Note: the PDK is modified. The flow below ran on IHP SG13G2 with a modified .lib file, in which the cells' delays, pin capacitances and power were randomly rescaled. The results are therefore not those of the original IHP SG13G2. The other PDK files (.lef, .gds, wire RC) are unchanged.

### src/rtl/rv_pkg.sv
// Shared types for the ready/valid pipeline stages.
// Occupancy encoding used by the elastic slices.
package rv_pkg;

  localparam int OCC_W = 2;

  typedef enum logic [OCC_W-1:0] {
    EMPTY = 2'd0,
    ONE   = 2'd1,
    FULL  = 2'd2
  } occ_e;

endpackage

### src/rtl/rv_output_slice.sv
// Two-entry forward-registered ready/valid slice (main + skid slot).
// Optional stall counter: define RV_OUTPUT_SLICE_STALL_CNT_EN.
module rv_output_slice
  import rv_pkg::*;
#(
  parameter type T     = logic,
  parameter int  CNT_W = 16
) (
  input  logic             clk,
  input  logic             reset_n,
  input  logic             valid_in,
  output logic             ready_in,
  input  T                 data_in,
  output logic             valid_out,
  input  logic             ready_out,
  output T                 data_out,
  output logic [OCC_W-1:0] occupancy
`ifdef RV_OUTPUT_SLICE_STALL_CNT_EN
  ,
  output logic [CNT_W-1:0] stall_cycles
`endif
);

  occ_e state, state_nxt;
  T     main_q, main_nxt;
  T     skid_q, skid_nxt;
  logic push, pop;

  assign push      = valid_in && ready_in;
  assign pop       = valid_out && ready_out;
  assign data_out  = main_q;
  assign occupancy = OCC_W'(state);

  always_comb begin
    state_nxt = state;
    main_nxt  = main_q;
    skid_nxt  = skid_q;
    unique case (state)
      EMPTY: begin
        if (push) begin
          main_nxt  = data_in;
          state_nxt = ONE;
        end
      end
      ONE: begin
        if (push && !pop) begin
          skid_nxt  = data_in;
          state_nxt = FULL;
        end else if (push && pop) begin
          main_nxt  = data_in;
        end else if (pop) begin
          state_nxt = EMPTY;
        end
      end
      FULL: begin
        if (pop) begin
          main_nxt  = skid_q;
          state_nxt = ONE;
        end
      end
      default: state_nxt = EMPTY;
    endcase
  end

  // Handshake outputs are flopped from the next state, not decoded.
  always_ff @(posedge clk or negedge reset_n) begin
    if (!reset_n) begin
      state     <= EMPTY;
      main_q    <= '0;
      skid_q    <= '0;
      valid_out <= 1'b0;
      ready_in  <= 1'b1;
    end else begin
      state     <= state_nxt;
      main_q    <= main_nxt;
      skid_q    <= skid_nxt;
      valid_out <= (state_nxt != EMPTY);
      ready_in  <= (state_nxt != FULL);
    end
  end

`ifdef RV_OUTPUT_SLICE_STALL_CNT_EN
  always_ff @(posedge clk or negedge reset_n) begin
    if (!reset_n) begin
      stall_cycles <= '0;
    end else if (valid_out && !ready_out
                 && stall_cycles != '1) begin
      stall_cycles <= stall_cycles + 1'b1;
    end
  end
`endif

endmodule

### config.mk
export PLATFORM = ihp-sg13g2
export DESIGN_NAME = rv_output_slice
export DESIGN_NICKNAME = d
export VERILOG_FILES = /design/src/rtl/rv_pkg.sv /design/src/rtl/rv_output_slice.sv
export SDC_FILE = /design/constraint.sdc
export NUM_CORES = 1
export LEC_CHECK = 0
export BUFFER_PORTS_ARGS = -buffer_cell sg13g2_buf_1
export CAP_MARGIN = 20
export CELL_PAD_IN_SITES_DETAIL_PLACEMENT = 1
export CELL_PAD_IN_SITES_GLOBAL_PLACEMENT = 1
export CORE_AREA = 24 24 87 90
export CTS_CLUSTER_DIAMETER = 30
export CTS_CLUSTER_SIZE = 8
export DETAILED_ROUTE_END_ITERATION = 6
export DIE_AREA = 0 0 111 114
export GPL_ROUTABILITY_DRIVEN = 0
export LIB_FILES = /design/modified/sg13g2_stdcell_typ_1p20V_25C.lib
export PLACE_DENSITY = 0.42
export RECOVER_POWER = 25
export SETUP_SLACK_MARGIN = 0.15
export SLEW_MARGIN = 40
export SYNTH_ARGS = -nofsm -noshare
export SYNTH_HDL_FRONTEND = slang
export SYNTH_SLANG_ARGS = --single-unit
### constraint.sdc
create_clock -name clk -period 1.9 [get_ports clk]
set_input_delay 0.285 -clock clk [delete_from_list [all_inputs] [get_ports clk]]
set_output_delay 0.285 -clock clk [all_outputs]
set_load 0.01 [all_outputs]
### ihp-sg13g2_excerpts/config.mk
# From ihp-sg13g2/config.mk (excerpt)
# The design's config.mk overrides what is set with ?=.
export DONT_USE_CELLS += \
sg13g2_lgcp_1 \
sg13g2_sighold \
sg13g2_slgcp_1 \
sg13g2_dfrbp_2
export IO_PLACER_V ?= Metal2
export IO_PLACER_H ?= Metal3
export MIN_ROUTING_LAYER    ?= Metal2
export MAX_ROUTING_LAYER    ?= Metal5
### ihp-sg13g2_excerpts/tech.lef
# From ihp-sg13g2/lef/sg13g2_tech.lef (excerpt)
LAYER Metal2
  TYPE ROUTING ;
  DIRECTION VERTICAL ;
  PITCH 0.48 ;
  WIDTH 0.20 ;
END Metal2
LAYER Metal3
  TYPE ROUTING ;
  DIRECTION HORIZONTAL ;
  PITCH 0.42 ;
  WIDTH 0.20 ;
END Metal3
LAYER Metal4
  TYPE ROUTING ;
  DIRECTION VERTICAL ;
  PITCH 0.48 ;
  WIDTH 0.20 ;
END Metal4
LAYER Metal5
  TYPE ROUTING ;
  DIRECTION HORIZONTAL ;
  PITCH 0.42 ;
  WIDTH 0.20 ;
END Metal5
# From ihp-sg13g2/lef/sg13g2_stdcell.lef (excerpt)
SITE CoreSite
  CLASS CORE ;
  SIZE 0.48 BY 3.78 ;
END CoreSite
### ihp-sg13g2_excerpts/setRC.tcl
# From ihp-sg13g2/setRC.tcl (excerpt)
# Resistance in kohm and capacitance in pF, per um of wire. Final timing uses extracted values instead.
set_layer_rc -layer Metal2 -resistance 2.53519E-03 -capacitance 1.69121E-04
set_layer_rc -layer Metal3 -resistance 1.54329E-03 -capacitance 1.82832E-04
set_layer_rc -layer Metal4 -resistance 6.31424E-04 -capacitance 1.66454E-04
set_layer_rc -layer Metal5 -resistance 6.84051E-04 -capacitance 8.57431E-05
set_wire_rc -signal -resistance 2.07259E-03 -capacitance 1.73072E-04
set_wire_rc -clock -resistance 2.48603E-03 -capacitance 1.44812E-04
### ihp-sg13g2_excerpts/modified/cells.lib
/* modified .lib (not the original values) */
/* An excerpt, not the whole library; the values are the modified ones that the flow read. It holds,
   for a selection of cell families, the type with the most total area after synthesis of run 1.
   Some cells of the worst setup path after layout of run 1 are included. Delay tables are given for
   some arcs of that path, cut to the rows and columns near its slews and loads. Of an arc's
   conditions, only those that set its delay on the path are kept. Further tables are examples, with
   their first few index points only. Everything else is left out. */
/* /design/modified/sg13g2_stdcell_typ_1p20V_25C.lib (modified) */
library (sg13g2_stdcell_typ_1p20V_25C) {
  delay_model : table_lookup;
  capacitive_load_unit (1,pf);
  leakage_power_unit : "1pW";
  time_unit : "1ns";
  voltage_unit : "1V";
  nom_voltage : 1.2;
  power_lut_template (POWER_7x7ds1) {
    variable_1 : input_transition_time;
    variable_2 : total_output_net_capacitance;
  }
  lu_table_template (TIMING_DELAY_7x7ds1) {
    variable_1 : input_net_transition;
    variable_2 : total_output_net_capacitance;
  }
  power_lut_template (passive_POWER_7x1ds1) {
    variable_1 : input_transition_time;
  }
  cell (sg13g2_a221oi_1) {
    area : 14.5152;
    cell_leakage_power : 200.477;
    pin (Y) {
      direction : "output";
      function : "!((A1*A2)+(B1*B2)+C1)";
      timing () {
        related_pin : "B1";
        timing_sense : negative_unate;
        timing_type : combinational;
        when : "(A1 * !A2 * B2 * !C1)";
        cell_rise (TIMING_DELAY_7x7ds1) {
          index_1 ("0.0186, 0.0966, 0.174");
          index_2 ("0.001, 0.0234, 0.039");
          values ( \
            "0.0734854, 0.228099, 0.334016", \
            "0.0940209, 0.250982, 0.357359", \
            "0.109021, 0.270976, 0.37762" \
          );
        }
      }
    }
    pin (A1) {
      direction : "input";
      capacitance : 0.00358953;
    }
    pin (A2) {
      direction : "input";
      capacitance : 0.00363299;
    }
    pin (B1) {
      direction : "input";
      capacitance : 0.00353868;
    }
    pin (B2) {
      direction : "input";
      capacitance : 0.00365491;
    }
    pin (C1) {
      direction : "input";
      capacitance : 0.00345564;
    }
  }
  cell (sg13g2_and2_1) {
    area : 9.072;
    cell_leakage_power : 133.482;
    pin (X) {
      direction : "output";
      function : "(A*B)";
      timing () {
        related_pin : "A";
        timing_sense : positive_unate;
        timing_type : combinational;
        cell_rise (TIMING_DELAY_7x7ds1) {
          index_1 ("0.0186, 0.0966");
          index_2 ("0.001, 0.0234");
          values ( \
            "0.0503861, 0.102662", \
            "0.0748503, 0.127866" \
          );
        }
      }
    }
    pin (A) {
      direction : "input";
      capacitance : 0.00251713;
    }
    pin (B) {
      direction : "input";
      capacitance : 0.00251076;
    }
  }
  cell (sg13g2_dfrbpq_1) {
    area : 48.9888;
    cell_leakage_power : 301.204;
    pin (Q) {
      direction : "output";
      function : "IQ";
      timing () {
        related_pin : "CLK";
        timing_sense : non_unate;
        timing_type : rising_edge;
        cell_rise (TIMING_DELAY_7x7ds1) {
          index_1 ("0.0186, 0.0966");
          index_2 ("0.0234, 0.039");
          values ( \
            "0.270298, 0.323144", \
            "0.316836, 0.369823" \
          );
        }
      }
    }
    pin (CLK) {
      direction : "input";
      capacitance : 0.00229883;
      internal_power () {
        rise_power (passive_POWER_7x1ds1) {
          index_1 ("0.0186, 0.0966");
          values ( \
            "0.0086165, 0.00831519" \
          );
        }
      }
    }
    pin (D) {
      direction : "input";
      capacitance : 0.00117828;
    }
    pin (RESET_B) {
      direction : "input";
      capacitance : 0.00422193;
    }
    ff (IQ,IQN) {
      clear : "RESET_B'";
      clocked_on : "CLK";
      next_state : "D";
    }
  }
  cell (sg13g2_inv_1) {
    area : 5.4432;
    cell_leakage_power : 39.692;
    pin (Y) {
      direction : "output";
      function : "!(A)";
      timing () {
        related_pin : "A";
        timing_sense : negative_unate;
        timing_type : combinational;
        cell_rise (TIMING_DELAY_7x7ds1) {
          index_1 ("0.0186, 0.0966");
          index_2 ("0.001, 0.0234, 0.039");
          values ( \
            "0.0162461, 0.0670686, 0.101228", \
            "0.0314684, 0.100629, 0.13615" \
          );
        }
      }
    }
    pin (A) {
      direction : "input";
      capacitance : 0.00240866;
    }
  }
  cell (sg13g2_mux2_1) {
    area : 18.144;
    cell_leakage_power : 320.241;
    pin (X) {
      direction : "output";
      function : "(!S*A0)+(S*A1)";
      timing () {
        related_pin : "A0";
        timing_sense : positive_unate;
        timing_type : combinational;
        cell_rise (TIMING_DELAY_7x7ds1) {
          index_1 ("0.0186, 0.0966, 0.174");
          index_2 ("0.001, 0.0234, 0.039");
          values ( \
            "0.102647, 0.1944, 0.252074", \
            "0.148788, 0.240974, 0.298773", \
            "0.180187, 0.273533, 0.331518" \
          );
        }
      }
      internal_power () {
        related_pin : "S";
        rise_power (POWER_7x7ds1) {
          index_1 ("0.0186, 0.0966, 0.174");
          index_2 ("0.001, 0.0234, 0.039");
          values ( \
            "0.00508299, 0.00529613, 0.00531153", \
            "0.00503184, 0.00523417, 0.00526687", \
            "0.00501437, 0.00517705, 0.00521154" \
          );
        }
      }
    }
    pin (A0) {
      direction : "input";
      capacitance : 0.00247469;
    }
    pin (A1) {
      direction : "input";
      capacitance : 0.0025673;
    }
    pin (S) {
      direction : "input";
      capacitance : 0.00449478;
    }
  }
  cell (sg13g2_nand2_1) {
    area : 7.2576;
    cell_leakage_power : 69.0588;
    pin (Y) {
      direction : "output";
      function : "!(A*B)";
      internal_power () {
        related_pin : "B";
        rise_power (POWER_7x7ds1) {
          index_1 ("0.0186, 0.0966, 0.174");
          index_2 ("0.001, 0.0234, 0.039");
          values ( \
            "0.00118925, 0.0012792, 0.00126416", \
            "0.00109625, 0.00119621, 0.00119938", \
            "0.00116717, 0.00115861, 0.00118124" \
          );
        }
      }
    }
    pin (A) {
      direction : "input";
      capacitance : 0.00357855;
    }
    pin (B) {
      direction : "input";
      capacitance : 0.00369287;
    }
  }
  cell (sg13g2_nand2b_1) {
    area : 9.072;
    pin (Y) {
      direction : "output";
      function : "!(!A_N*B)";
      timing () {
        related_pin : "B";
        timing_sense : negative_unate;
        timing_type : combinational;
        cell_fall (TIMING_DELAY_7x7ds1) {
          index_1 ("0.0186, 0.0966, 0.174");
          index_2 ("0.001, 0.0234");
          values ( \
            "0.0329342, 0.11528", \
            "0.0532171, 0.14613", \
            "0.0656205, 0.172983" \
          );
        }
      }
    }
    pin (A_N) {
      direction : "input";
      capacitance : 0.0027803;
    }
    pin (B) {
      direction : "input";
      capacitance : 0.00375146;
    }
  }
  cell (sg13g2_nor2_1) {
    area : 7.2576;
    pin (Y) {
      direction : "output";
      function : "!(A+B)";
      timing () {
        related_pin : "B";
        timing_sense : negative_unate;
        timing_type : combinational;
        cell_rise (TIMING_DELAY_7x7ds1) {
          index_1 ("0.0966, 0.174");
          index_2 ("0.001, 0.0234, 0.039");
          values ( \
            "0.0717315, 0.249921, 0.360859", \
            "0.0869293, 0.290832, 0.403353" \
          );
        }
        cell_fall (TIMING_DELAY_7x7ds1) {
          index_1 ("0.0966, 0.174");
          index_2 ("0.001, 0.0234");
          values ( \
            "0.0531317, 0.147331", \
            "0.0670886, 0.189613" \
          );
        }
      }
    }
    pin (A) {
      direction : "input";
      capacitance : 0.0031319;
    }
    pin (B) {
      direction : "input";
      capacitance : 0.00300663;
    }
  }
  cell (sg13g2_nor3_1) {
    area : 9.072;
    cell_leakage_power : 75.1164;
    pin (Y) {
      direction : "output";
      function : "!(A+B+C)";
    }
    pin (A) {
      direction : "input";
      capacitance : 0.00310131;
    }
    pin (B) {
      direction : "input";
      capacitance : 0.00311293;
    }
    pin (C) {
      direction : "input";
      capacitance : 0.00298572;
    }
  }
  cell (sg13g2_o21ai_1) {
    area : 9.072;
    cell_leakage_power : 94.98;
    pin (Y) {
      direction : "output";
      function : "!((A1+A2)*B1)";
      timing () {
        related_pin : "A1";
        timing_sense : negative_unate;
        timing_type : combinational;
        cell_rise (TIMING_DELAY_7x7ds1) {
          index_1 ("0.0186, 0.0966, 0.174");
          index_2 ("0.001, 0.0234, 0.039");
          values ( \
            "0.0768677, 0.257171, 0.380632", \
            "0.109651, 0.294437, 0.418223", \
            "0.130967, 0.32633, 0.450569" \
          );
        }
      }
    }
    pin (A1) {
      direction : "input";
      capacitance : 0.00360756;
    }
    pin (A2) {
      direction : "input";
      capacitance : 0.00357444;
    }
    pin (B1) {
      direction : "input";
      capacitance : 0.0034343;
    }
  }
  cell (sg13g2_xnor2_1) {
    area : 14.5152;
    cell_leakage_power : 196.715;
    pin (Y) {
      direction : "output";
      function : "!(A^B)";
      timing () {
        related_pin : "A";
        timing_sense : non_unate;
        timing_type : combinational;
        cell_rise (TIMING_DELAY_7x7ds1) {
          index_1 ("0.0186, 0.0966");
          index_2 ("0.001, 0.0234");
          values ( \
            "0.0467806, 0.160317", \
            "0.0704665, 0.187981" \
          );
        }
      }
    }
    pin (A) {
      direction : "input";
      capacitance : 0.0062964;
    }
    pin (B) {
      direction : "input";
      capacitance : 0.00569891;
    }
  }
}
Results with the modified .lib:
; Cells and area after synthesis of run 1, for the excerpt's cell types
[synth_cells_by_type]
columns = lib_cell, n, area_um2
row1 = dfrbpq_1, 6, 293.9
row2 = nand2_1, 3, 21.8
row3 = mux2_1, 1, 18.1
row4 = nor3_1, 2, 18.1
row5 = o21ai_1, 2, 18.1
row6 = a221oi_1, 1, 14.5
row7 = nor2_1, 2, 14.5
row8 = xnor2_1, 1, 14.5
row9 = inv_1, 2, 10.9
row10 = and2_1, 1, 9.1
row11 = nand2b_1, 1, 9.1
row12 = other types (5), 5, 56.2
row13 = total, 27, 498.9

; Worst setup path after layout of run 1, arc by arc
; Loads are pin plus wire capacitance. Wire resistance can move a delay away from a plain table lookup.
[layout_path_start]
kind = reg-to-reg
launch_clock_arrival_ns = 0.1031
[layout_path_arcs]
columns = lib_cell, pins, edges, input_wire_delay_ns, in_slew_ns, fanout, load_cap_pF, arc_delay_ns
row1 = dfrbpq_1, CLK->Q, rise->rise, 0.0000, 0.0260, 6, 0.0326, 0.3055
row2 = nand2b_1, B->Y, rise->fall, 0.0005, 0.1678, 4, 0.0200, 0.1544
row3 = nor2_1, B->Y, fall->rise, 0.0001, 0.1242, 2, 0.0074, 0.1308
row4 = nor2_1, B->Y, rise->fall, 0.0000, 0.1177, 1, 0.0044, 0.0724
row5 = a221oi_1, B1->Y, fall->rise, 0.0000, 0.0474, 1, 0.0034, 0.0980
[layout_path_end]
arrival_time_ns = 0.8650
required_ns = 1.8427
slack_ns = 0.9778

Results with the modified .lib:
==> impl_metrics.toml, run 1 <==
[run_status]
status = "completed"

[power]
ir_worst_vdd_v = 0.00158
leakage_uw = 0.188
cellPowerDensity_nw_per_um2 = 659

[synth]
yosys.area.top_type = "dfrbpq_1"
yosysWarningCount = 1
synth.top_cell.area_share = 0.589
synthTopCellsByCount = "6 x dfrbpq_1, 3 x nand2_1"
synth_cell_type_count = 16
synthTopCellsByArea = "dfrbpq_1 59%, nand2_1 4.4%, mux2_1 3.6%"
avgSynthCellArea_um2 = 18.5
ys.flop_type = "dfrbpq_1"
syn_nets = 32
syn_inst = 27
ys_ff_latch = 6
synth_area_um2 = 499
yosys.cell_count.top_type = "dfrbpq_1"
ys_seq_area_frac = 0.589

[routing]
viasPerCell = 6.00
wirelength_um = 1080
drtPass1Iterations = 4
ant_nets = 0
drc_errors = 0
first_iter_violations = 16
wl_per_cell_um = 27.6
via_count = 234

[floorplanning]
core-area_um2 = 3800
start_util = 0.131
num_io_pins = 10
tapCellCount = 0
num_rows = 16
die_w_um = 111
die_area_um2 = 12700
chipHeight_um = 114

[clocking]
numClockSinks = 6
h-tree-depth = 1
post-cts-setup-buffer-count = 0
cts_buffers = 3
cts.reportedPaths.clkPinSlew_ns = 0.03
clock_latency_ns = 0.11
ctsHoldBuffers = 0
cts_resized = 0
cts_tree = "built"
cts_root_buffer = "buf_2"
clock_path_buffers = 2

[setup_path]
reg2regPathDepth = 4
r2r_start = "occupancy[1]"
worstSetupStartpoint = "occupancy[1]"
rrSetupSlack_ns = 0.98
path_class = "flip-flop to flip-flop"
crit_end = "data_out"
arrival_ns = 0.86
endpoint_kind = "flip-flop"
worstSetupStartpointType = "flip-flop"
cp_max_fo = 6
rr_endpoint = "data_out"
required_ns = 1.84

[timing]
fin_crit_sh = 0.485
tightest_slew_ns = 0.168
timing.fmax_ghz = 1.08
tns_ns = 0
fin_ws_ns = 0.978
slew_headroom = 0.933
setup_viol_count_final = 0
fin_crit_ns = 0.922
hold_viol_final = 0
fin_skew_ns = 0.00198
drv_fanout = 0
rsz0062_at_grt = "no"
maxSlewViolCount = 0

[grt]
grt-ovfl-total = 0
grt_pass1_vias = 246
antenna_found_initial = 0
grt.total_usage = 0.0137
grt_pass1_wl_um = 1690
grt_start_max_net_pins = 7

[final_layout]
num_antenna_cells = 0
syn2layout_area_growth_pct = 18.5
nets = 46
final_layout_size_suffix_gt1_frac = 0.154

[placed_design]
pre_cts_ws_ns = 0.936
dp_hpwl_um = 881
port_buffers = 9

[run]
max_cap_violations = 0

[min_path]
hold_class = "input pin to flip-flop"
-- worst max-delay path, cell delays in order, from the launching register on --
cell      delay, ns
dfrbpq_1       0.31
nand2b_1       0.15
nor2_1         0.13
nor2_1         0.07
a221oi_1       0.10
-- cells in the final DEF (no fill, tap or decap) --
master / instances
nor2_1: 2
xnor2_1: 1
o21ai_1: 2
nor2_2: 1
a221oi_1: 1
nor3_1: 2
inv_1: 2
nand2b_2: 1
nand3_1: 1
and2_1: 1
buf_1: 9
a22oi_1: 1
nand2_1: 3
buf_2: 3
dfrbpq_1: 6
nand2b_1: 1
nand2_2: 1
mux2_1: 1
-- logic make-up (layout without fill, tap and decap cells) --
logic type,after synthesis,in the layout,share of synthesized area
simple gates,13,13,0.236
buf+inv,2,14,0.0218
mux,1,1,0.0364
xor+xnor,1,1,0.0291
compound gates,4,4,0.0872
flops,6,6,0.589
-- metal layers --
metal / wire length, um / vias to the layer above / track usage / share of wire
Metal5: 0 / - / 0 / 0
Metal4: 0 / 0 / 0 / 0
Metal3: 445 / 0 / 0.0193 / 0.41
Metal1: - / 121 / - / -
Metal2: 631 / 113 / 0.0382 / 0.59
-- worst min path at each step --
stage,to,slack [ns],startpoint,depth (start not counted)
5_1_grt,occupancy[1],0.34,ready_out,2
3_5_place_dp,occupancy[1],0.36,valid_out,1
4_1_cts,occupancy[1],0.34,ready_out,2
6_report,occupancy[1],0.34,ready_out,2
3_3_place_gp,occupancy[1],0.35,valid_out,1
2_1_floorplan,data_out,0.36,skid_q,2
-- registers in the layout, summed over array words and instances, names as in the netlist --
name and flops:
data_out 1, valid_out 1, skid_q 1, occupancy 2, ready_in 1
-- through the flow --
step | total power (uW) | util | hold WS [ns] | instances | area (um^2)
final | 390 | 0.156 | 0.337 | 39 | 591
after CTS | 396 | 0.156 | 0.339 | 39 | 591
after detailed placement | 348 | 0.148 | 0.361 | 36 | 564
after global routing | 422 | 0.156 | 0.339 | 39 | 591
after floorplan | 300 | - | 0.363 | 27 | 499
after global placement | 351 | 0.148 | 0.351 | 36 | 564
-- cell type report --
class                           count  area (um^2)
Fill cell                         299         3210
Clock buffer                        3         27.2
Timing Repair Buffer                9         65.3
Sequential cell                     6          294
Inverter                            2         10.9
Multi-Input combinational cell     19          194
-- where the power goes --
part	switching (uW)	internal (uW)
Combinational	69.8	41.6
Clock	28.1	18.9
Sequential	32.9	199
Total	131	259
Power figures use the tool's default switching activity.
==> run 2: changes to the inputs <==
--- a/config.mk
+++ b/config.mk
@@ -5,6 +5,7 @@
 export SDC_FILE = /design/constraint.sdc
 export NUM_CORES = 1
 export LEC_CHECK = 0
+export ABC_AREA = 1
 export BUFFER_PORTS_ARGS = -buffer_cell sg13g2_buf_1
 export CAP_MARGIN = 20
 export CELL_PAD_IN_SITES_DETAIL_PLACEMENT = 1
@@ -16,7 +17,7 @@
 export DIE_AREA = 0 0 111 114
 export GPL_ROUTABILITY_DRIVEN = 0
 export LIB_FILES = /design/modified/sg13g2_stdcell_typ_1p20V_25C.lib
-export PLACE_DENSITY = 0.42
+export PLACE_DENSITY = 0.47
 export RECOVER_POWER = 25
 export SETUP_SLACK_MARGIN = 0.15
 export SLEW_MARGIN = 40
==> constraint.sdc (replaced) <==
create_clock -name clk -period 0.8 [get_ports clk]
set_input_delay 0.12 -clock clk [delete_from_list [all_inputs] [get_ports clk]]
set_output_delay 0.12 -clock clk [all_outputs]
set_load 0.01 [all_outputs]
Results with the modified .lib:
==> run 2 against run 1 <==
Die area stayed put. Clock skew grew 0.0013 ns. Routed wire length rose by 25%. Non-clock buffer count increased by 9. Critical endpoint is now valid_out. Largest cell class unchanged.
==> impl_metrics.toml, run 2 <==
[run_status]
status = "completed"

[synth]
synthTopCellsByCount = "13 x nand2_1, 7 x inv_1, 6 x dfrbpq_1"
ys_seq_area_frac = 0.505
synthTopCellsByArea = "dfrbpq_1 50%, nand2_1 16%, nand2_2 7.5%"
ys_ff_latch = 6
syn_nets = 46
syn_inst = 41
ys.flop_type = "dfrbpq_1"
yosysWarningCount = 1
yosys.area.top_type = "dfrbpq_1"
synth.top_cell.area_share = 0.505
avgSynthCellArea_um2 = 14.2
synth_cell_type_count = 11
yosys.cell_count.top_type = "nand2_1"
synth_area_um2 = 582

[floorplanning]
chipHeight_um = 114
num_rows = 16
core-area_um2 = 3800
die_w_um = 111
start_util = 0.153
num_io_pins = 10
tapCellCount = 0
die_area_um2 = 12700

[timing]
drv_fanout = 0
fin_skew_ns = 0.00333
fin_crit_sh = 0.912
fin_crit_ns = 0.730
maxSlewViolCount = 0
rsz0062_at_grt = "yes"
tns_ns = 0
timing.fmax_ghz = 1.37
hold_viol_final = 0
setup_viol_count_final = 0
slew_headroom = 0.952
tightest_slew_ns = 0.119

[grt]
grt_pass1_wl_um = 1940
grt-ovfl-total = 0
grt_start_max_net_pins = 7
grt_pass1_vias = 309
gr-usage-metal2 = 0.0363
grt.metal3_usage = 0.0276
grt.total_usage = 0.0157
antenna_found_initial = 0
gr-usage-metal4 = 0
busiest_layer = "Metal2"

[routing]
drc_errors = 0
ant_nets = 0
wl_per_cell_um = 21.4
viasPerCell = 4.57
drtPass1Iterations = 2
first_iter_violations = 6
wirelength_um = 1350
via_count = 288

[setup_path]
path_class = "flip-flop to flip-flop"
reg2regPathDepth = 9
worstSetupStartpointType = "flip-flop"
crit_chain = "inv_4 -> buf_4 -> buf_8 -> nand2_2 -> nand2_1 -> inv_1 -> nand2_2 -> nand2_2 -> nand2_1"
rrSetupSlack_ns = 0.07
endpoint_kind = "flip-flop"
arrival_ns = 0.69
cpPeakStageDelay_ns = 0.25
cp_common_cell = "nand2_2"
cpMaxStageDelayCell = "dfrbpq_2"
rr_endpoint = "valid_out"
cp_max_fo = 3
required_ns = 0.76
r2r_start = "occupancy[1]"

[final_layout]
nets = 69
final_layout_size_suffix_gt1_frac = 0.429
fin_area_um2 = 815
largest_register_ffs = 2
mostFrequentLayoutCells = "15 x buf_1, 10 x nand2_2, 7 x nand2_1"
fillers = 304
syn2layout_area_growth_pct = 39.9
layout.cells.most_common = "buf_1"
num_antenna_cells = 0

[run]
max_cap_violations = 0

[placed_design]
place_area_um2 = 651
port_buffers = 9
dp_hpwl_um = 1040

[clocking]
cts_buffers = 3
ctsHoldBuffers = 0
h-tree-depth = 1
numClockSinks = 6
cts_root_buffer = "buf_2"
clock_latency_ns = 0.10
cts_tree = "built"
cts.reportedPaths.clkPinSlew_ns = 0.03
clock_path_buffers = 2

[min_path]
whs_path_depth = 3
holdCritStartpoint = "data_in"
hold_class = "input pin to flip-flop"
holdPathEnd = "skid_q"

[power]
cellPowerDensity_nw_per_um2 = 1570
leakage_uw = 0.172
total_power_uw = 1280
ir_worst_vdd_v = 0.00439
run 2: worst max-delay path by stage:
| stage | from | to | slack [ns] | cells past startpoint |
|---|---|---|---|---|
| 4_1_cts | occupancy[0] | data_out | 0.09 | 7 |
| 3_3_place_gp | ready_in | data_out | 0.05 | 7 |
| 5_1_grt | occupancy[1] | skid_q | 0.02 | 5 |
| 6_report | occupancy[1] | valid_out | 0.07 | 9 |
| 3_5_place_dp | ready_in | data_out | 0.05 | 7 |
| 2_1_floorplan | occupancy[1] | data_out | 0.11 | 7 |
run 2: what timing repair did:
action,in CTS,in global routing
setup buffers,7,2
pin swaps,1,1
resized for setup,6,8
setup endpoints to repair,6,6
run 2: critical path, delay by kind of cell, from the launching register on:
| family | cells | cell delay (ns) |
|---|---|---|
| flip-flops | 1 | 0.25 |
| buffers and inverters | 4 | 0.16 |
| AND/OR/NAND/NOR | 5 | 0.18 |
run 2: per-stage QoR:
stage	utilization	hold WS (ns)	setup slack, ns	instances
after floorplan	-	0.222	0.114	41
after global placement	0.171	0.298	0.0474	50
after detailed placement	0.171	0.294	0.0453	50
after CTS	0.199	0.177	0.0916	61
after global routing	0.214	0.184	0.0209	63
final	0.214	0.176	0.0704	63
run 2: logic make-up (layout without fill, tap and decap cells):
family,after synthesis,after routing,synth area share
DFF,6,6,0.505
and+or+nand+nor,23,23,0.333
AOI/OAI and AO/OA,3,3,0.0467
buffers and inverters,9,31,0.115
run 2: layout make-up:
| class | instances | area (um^2) | area share |
|---|---|---|---|
| clock buffer | 4 | 34.5 | 0.0423 |
| inverter | 9 | 72.6 | 0.0891 |
| sequential | 6 | 301 | 0.370 |
| timing repair buffer | 18 | 163 | 0.200 |
| multi-input combinational | 26 | 243 | 0.298 |
run 2: layer usage:
metal	up-vias	wire length, um
Metal1	171	-
Metal4	0	0
Metal2	117	803
Metal5	-	0
Metal3	0	548
run 2: power breakdown:
group | internal [uW] | total (uW) | switching [uW]
combinational | 209 | 581 | 372
sequential | 497 | 573 | 76.6
clock | 53.5 | 121 | 67.3
total | 759 | 1280 | 516
==> run 3: changes to the inputs <==
--- a/config.mk
+++ b/config.mk
@@ -5,7 +5,6 @@
 export SDC_FILE = /design/constraint.sdc
 export NUM_CORES = 1
 export LEC_CHECK = 0
-export ABC_AREA = 1
 export BUFFER_PORTS_ARGS = -buffer_cell sg13g2_buf_1
 export CAP_MARGIN = 20
 export CELL_PAD_IN_SITES_DETAIL_PLACEMENT = 1
@@ -17,7 +16,7 @@
 export DIE_AREA = 0 0 111 114
 export GPL_ROUTABILITY_DRIVEN = 0
 export LIB_FILES = /design/modified/sg13g2_stdcell_typ_1p20V_25C.lib
-export PLACE_DENSITY = 0.47
+export PLACE_DENSITY = 0.43
 export RECOVER_POWER = 25
 export SETUP_SLACK_MARGIN = 0.15
 export SLEW_MARGIN = 40
Results with the modified .lib:
==> run 3 against run 2 <==
Core utilization decreased by 2.8 points. Global-route usage decreased by 0.090 points. Sequential share of layout area increased by 5.3 points. Combinational power decreased by 35%. Hold slack improved by 0.0035 ns. Routed wire length decreased by 14%. Register-to-register slack got worse by 0.05 ns. Largest cell class unchanged. Total power decreased by 19%. Die area unchanged. First-iteration DRC count increased by 83%. Worst setup slack got worse by 0.053 ns.
==> impl_metrics.toml, run 3 (synthesized netlist as in run 1, its figures left out) <==
[run_status]
status = "completed"

[floorplanning]
start_util = 0.131
num_rows = 16
die_area_um2 = 12700
num_io_pins = 10
core-area_um2 = 3800
die_w_um = 111
chipHeight_um = 114
tapCellCount = 0

[clocking]
cts_root_buffer = "buf_2"
cts_tree = "built"
h-tree-depth = 1
cts_buffers = 3
clock_path_buffers = 2
clock_latency_ns = 0.10
numClockSinks = 6
cts.reportedPaths.clkPinSlew_ns = 0.03

[routing]
drc_errors = 0
first_iter_violations = 11
ant_nets = 0
wirelength_um = 1160
via_count = 248
viasPerCell = 5.06
drtPass1Iterations = 2
wl_per_cell_um = 23.7

[grt]
grt_pass1_wl_um = 1810
grt-ovfl-total = 0
grt.metal3_usage = 0.0219
busiest_layer = "Metal2"
gr-usage-metal2 = 0.0397
grt_start_max_net_pins = 7
antenna_found_initial = 0
grt.total_usage = 0.0148
grt_pass1_vias = 301
gr-usage-metal4 = 0

[final_layout]
mostFrequentLayoutCells = "16 x buf_1, 5 x buf_2, 3 x nand2_2, 3 x dfrbpq_1, 3 x dfrbpq_2"
num_antenna_cells = 0
final_layout_size_suffix_gt1_frac = 0.327
fillers = 301
fin_area_um2 = 708
nets = 55
largest_register_ffs = 2
fin_util = 0.186
syn2layout_area_growth_pct = 41.8
layout.cells.most_common = "buf_1"

[timing]
setup_viol_count_final = 0
tightest_slew_ns = 0.143
drv_fanout = 0
rsz0062_at_grt = "yes"
slew_headroom = 0.943
fin_crit_ns = 0.783
tns_ns = 0
timing.fmax_ghz = 1.28
whs_ns = 0.180
maxSlewViolCount = 0
fin_ws_ns = 0.0170
fin_crit_sh = 0.979
hold_viol_final = 0
fin_skew_ns = 0.00482

[setup_path]
cp_max_fo = 2
endpoint_kind = "flip-flop"
required_ns = 0.76
path_class = "flip-flop to flip-flop"
arrival_ns = 0.75
worst-path-buf-inv = 0
critPathTopFamily = "simple AND/OR/NAND/NOR gates"
crit_chain = "nand2b_2 -> nor2_2 -> nand3_1 -> mux2_1"
worstSetupStartpointType = "flip-flop"
cpPeakStageDelay_ns = 0.21
cpMaxStageDelayCell = "dfrbpq_1"

[placed_design]
dp_hpwl_um = 947
pre_cts_ws_ns = -0.00625
place_area_um2 = 613
port_buffers = 9

[power]
cellPowerDensity_nw_per_um2 = 1460
ir_worst_vdd_v = 0.00176
leakage_uw = 0.180

[min_path]
hold_class = "input pin to flip-flop"

[run]
max_cap_violations = 0
[run 3: cell types whose count changed in the layout (fill, tap and decap cells not counted), sizes merged, moves of 2 or more]
cell / before / now
nand2: 17 / 4
inv: 9 / 2
nand3: 4 / 1
nor2: 1 / 3
nor3: 0 / 2
[run 3: layer usage]
layer,vias to the layer above,wire length [um]
Metal1,140,-
Metal2,106,673
Metal3,2,467
Metal4,0,21
Metal5,-,0
[run 3: layout make-up]
| type | instances | area (um^2) | area share |
|---|---|---|---|
| sequential | 6 | 299 | 0.423 |
| multi-input combinational | 19 | 212 | 0.300 |
| timing repair buffer | 18 | 151 | 0.213 |
| clock buffer | 4 | 34.5 | 0.0487 |
| inverter | 2 | 10.9 | 0.0154 |
[run 3: final timing paths]
check | from | endpoint | slack, ns | cells past startpoint
setup / recovery | ready_in | skid_q | 0.02 | 4
hold / removal | ready_out | ready_in | 0.18 | 2
setup reg to reg | ready_in | skid_q | 0.02 | 4
hold reg to reg | valid_out | ready_in | 0.34 | 1
max in group asynchronous | reset_n | valid_out | 0.49 | 1
min in group asynchronous | reset_n | occupancy[0] | 0.28 | 1
[run 3: where the power goes]
group          switching (uW)  total (uW)  internal [uW]
clock                    66.1         120           53.5
sequential               55.5         537            482
combinational             224         375            151
[run 3: timing repair]
item,in CTS,in global routing
gates resized for setup,5,1
pin swaps,3,0
setup buffers,4,0
endpoints found under the setup margin,6,6
hold buffers,0,0
[run 3: metrics by stage]
stage,total power [uW],instances
after floorplan,734,27
after global placement,881,41
after detailed placement,877,41
after CTS,1040,49
after global routing,1130,49
final,1030,49
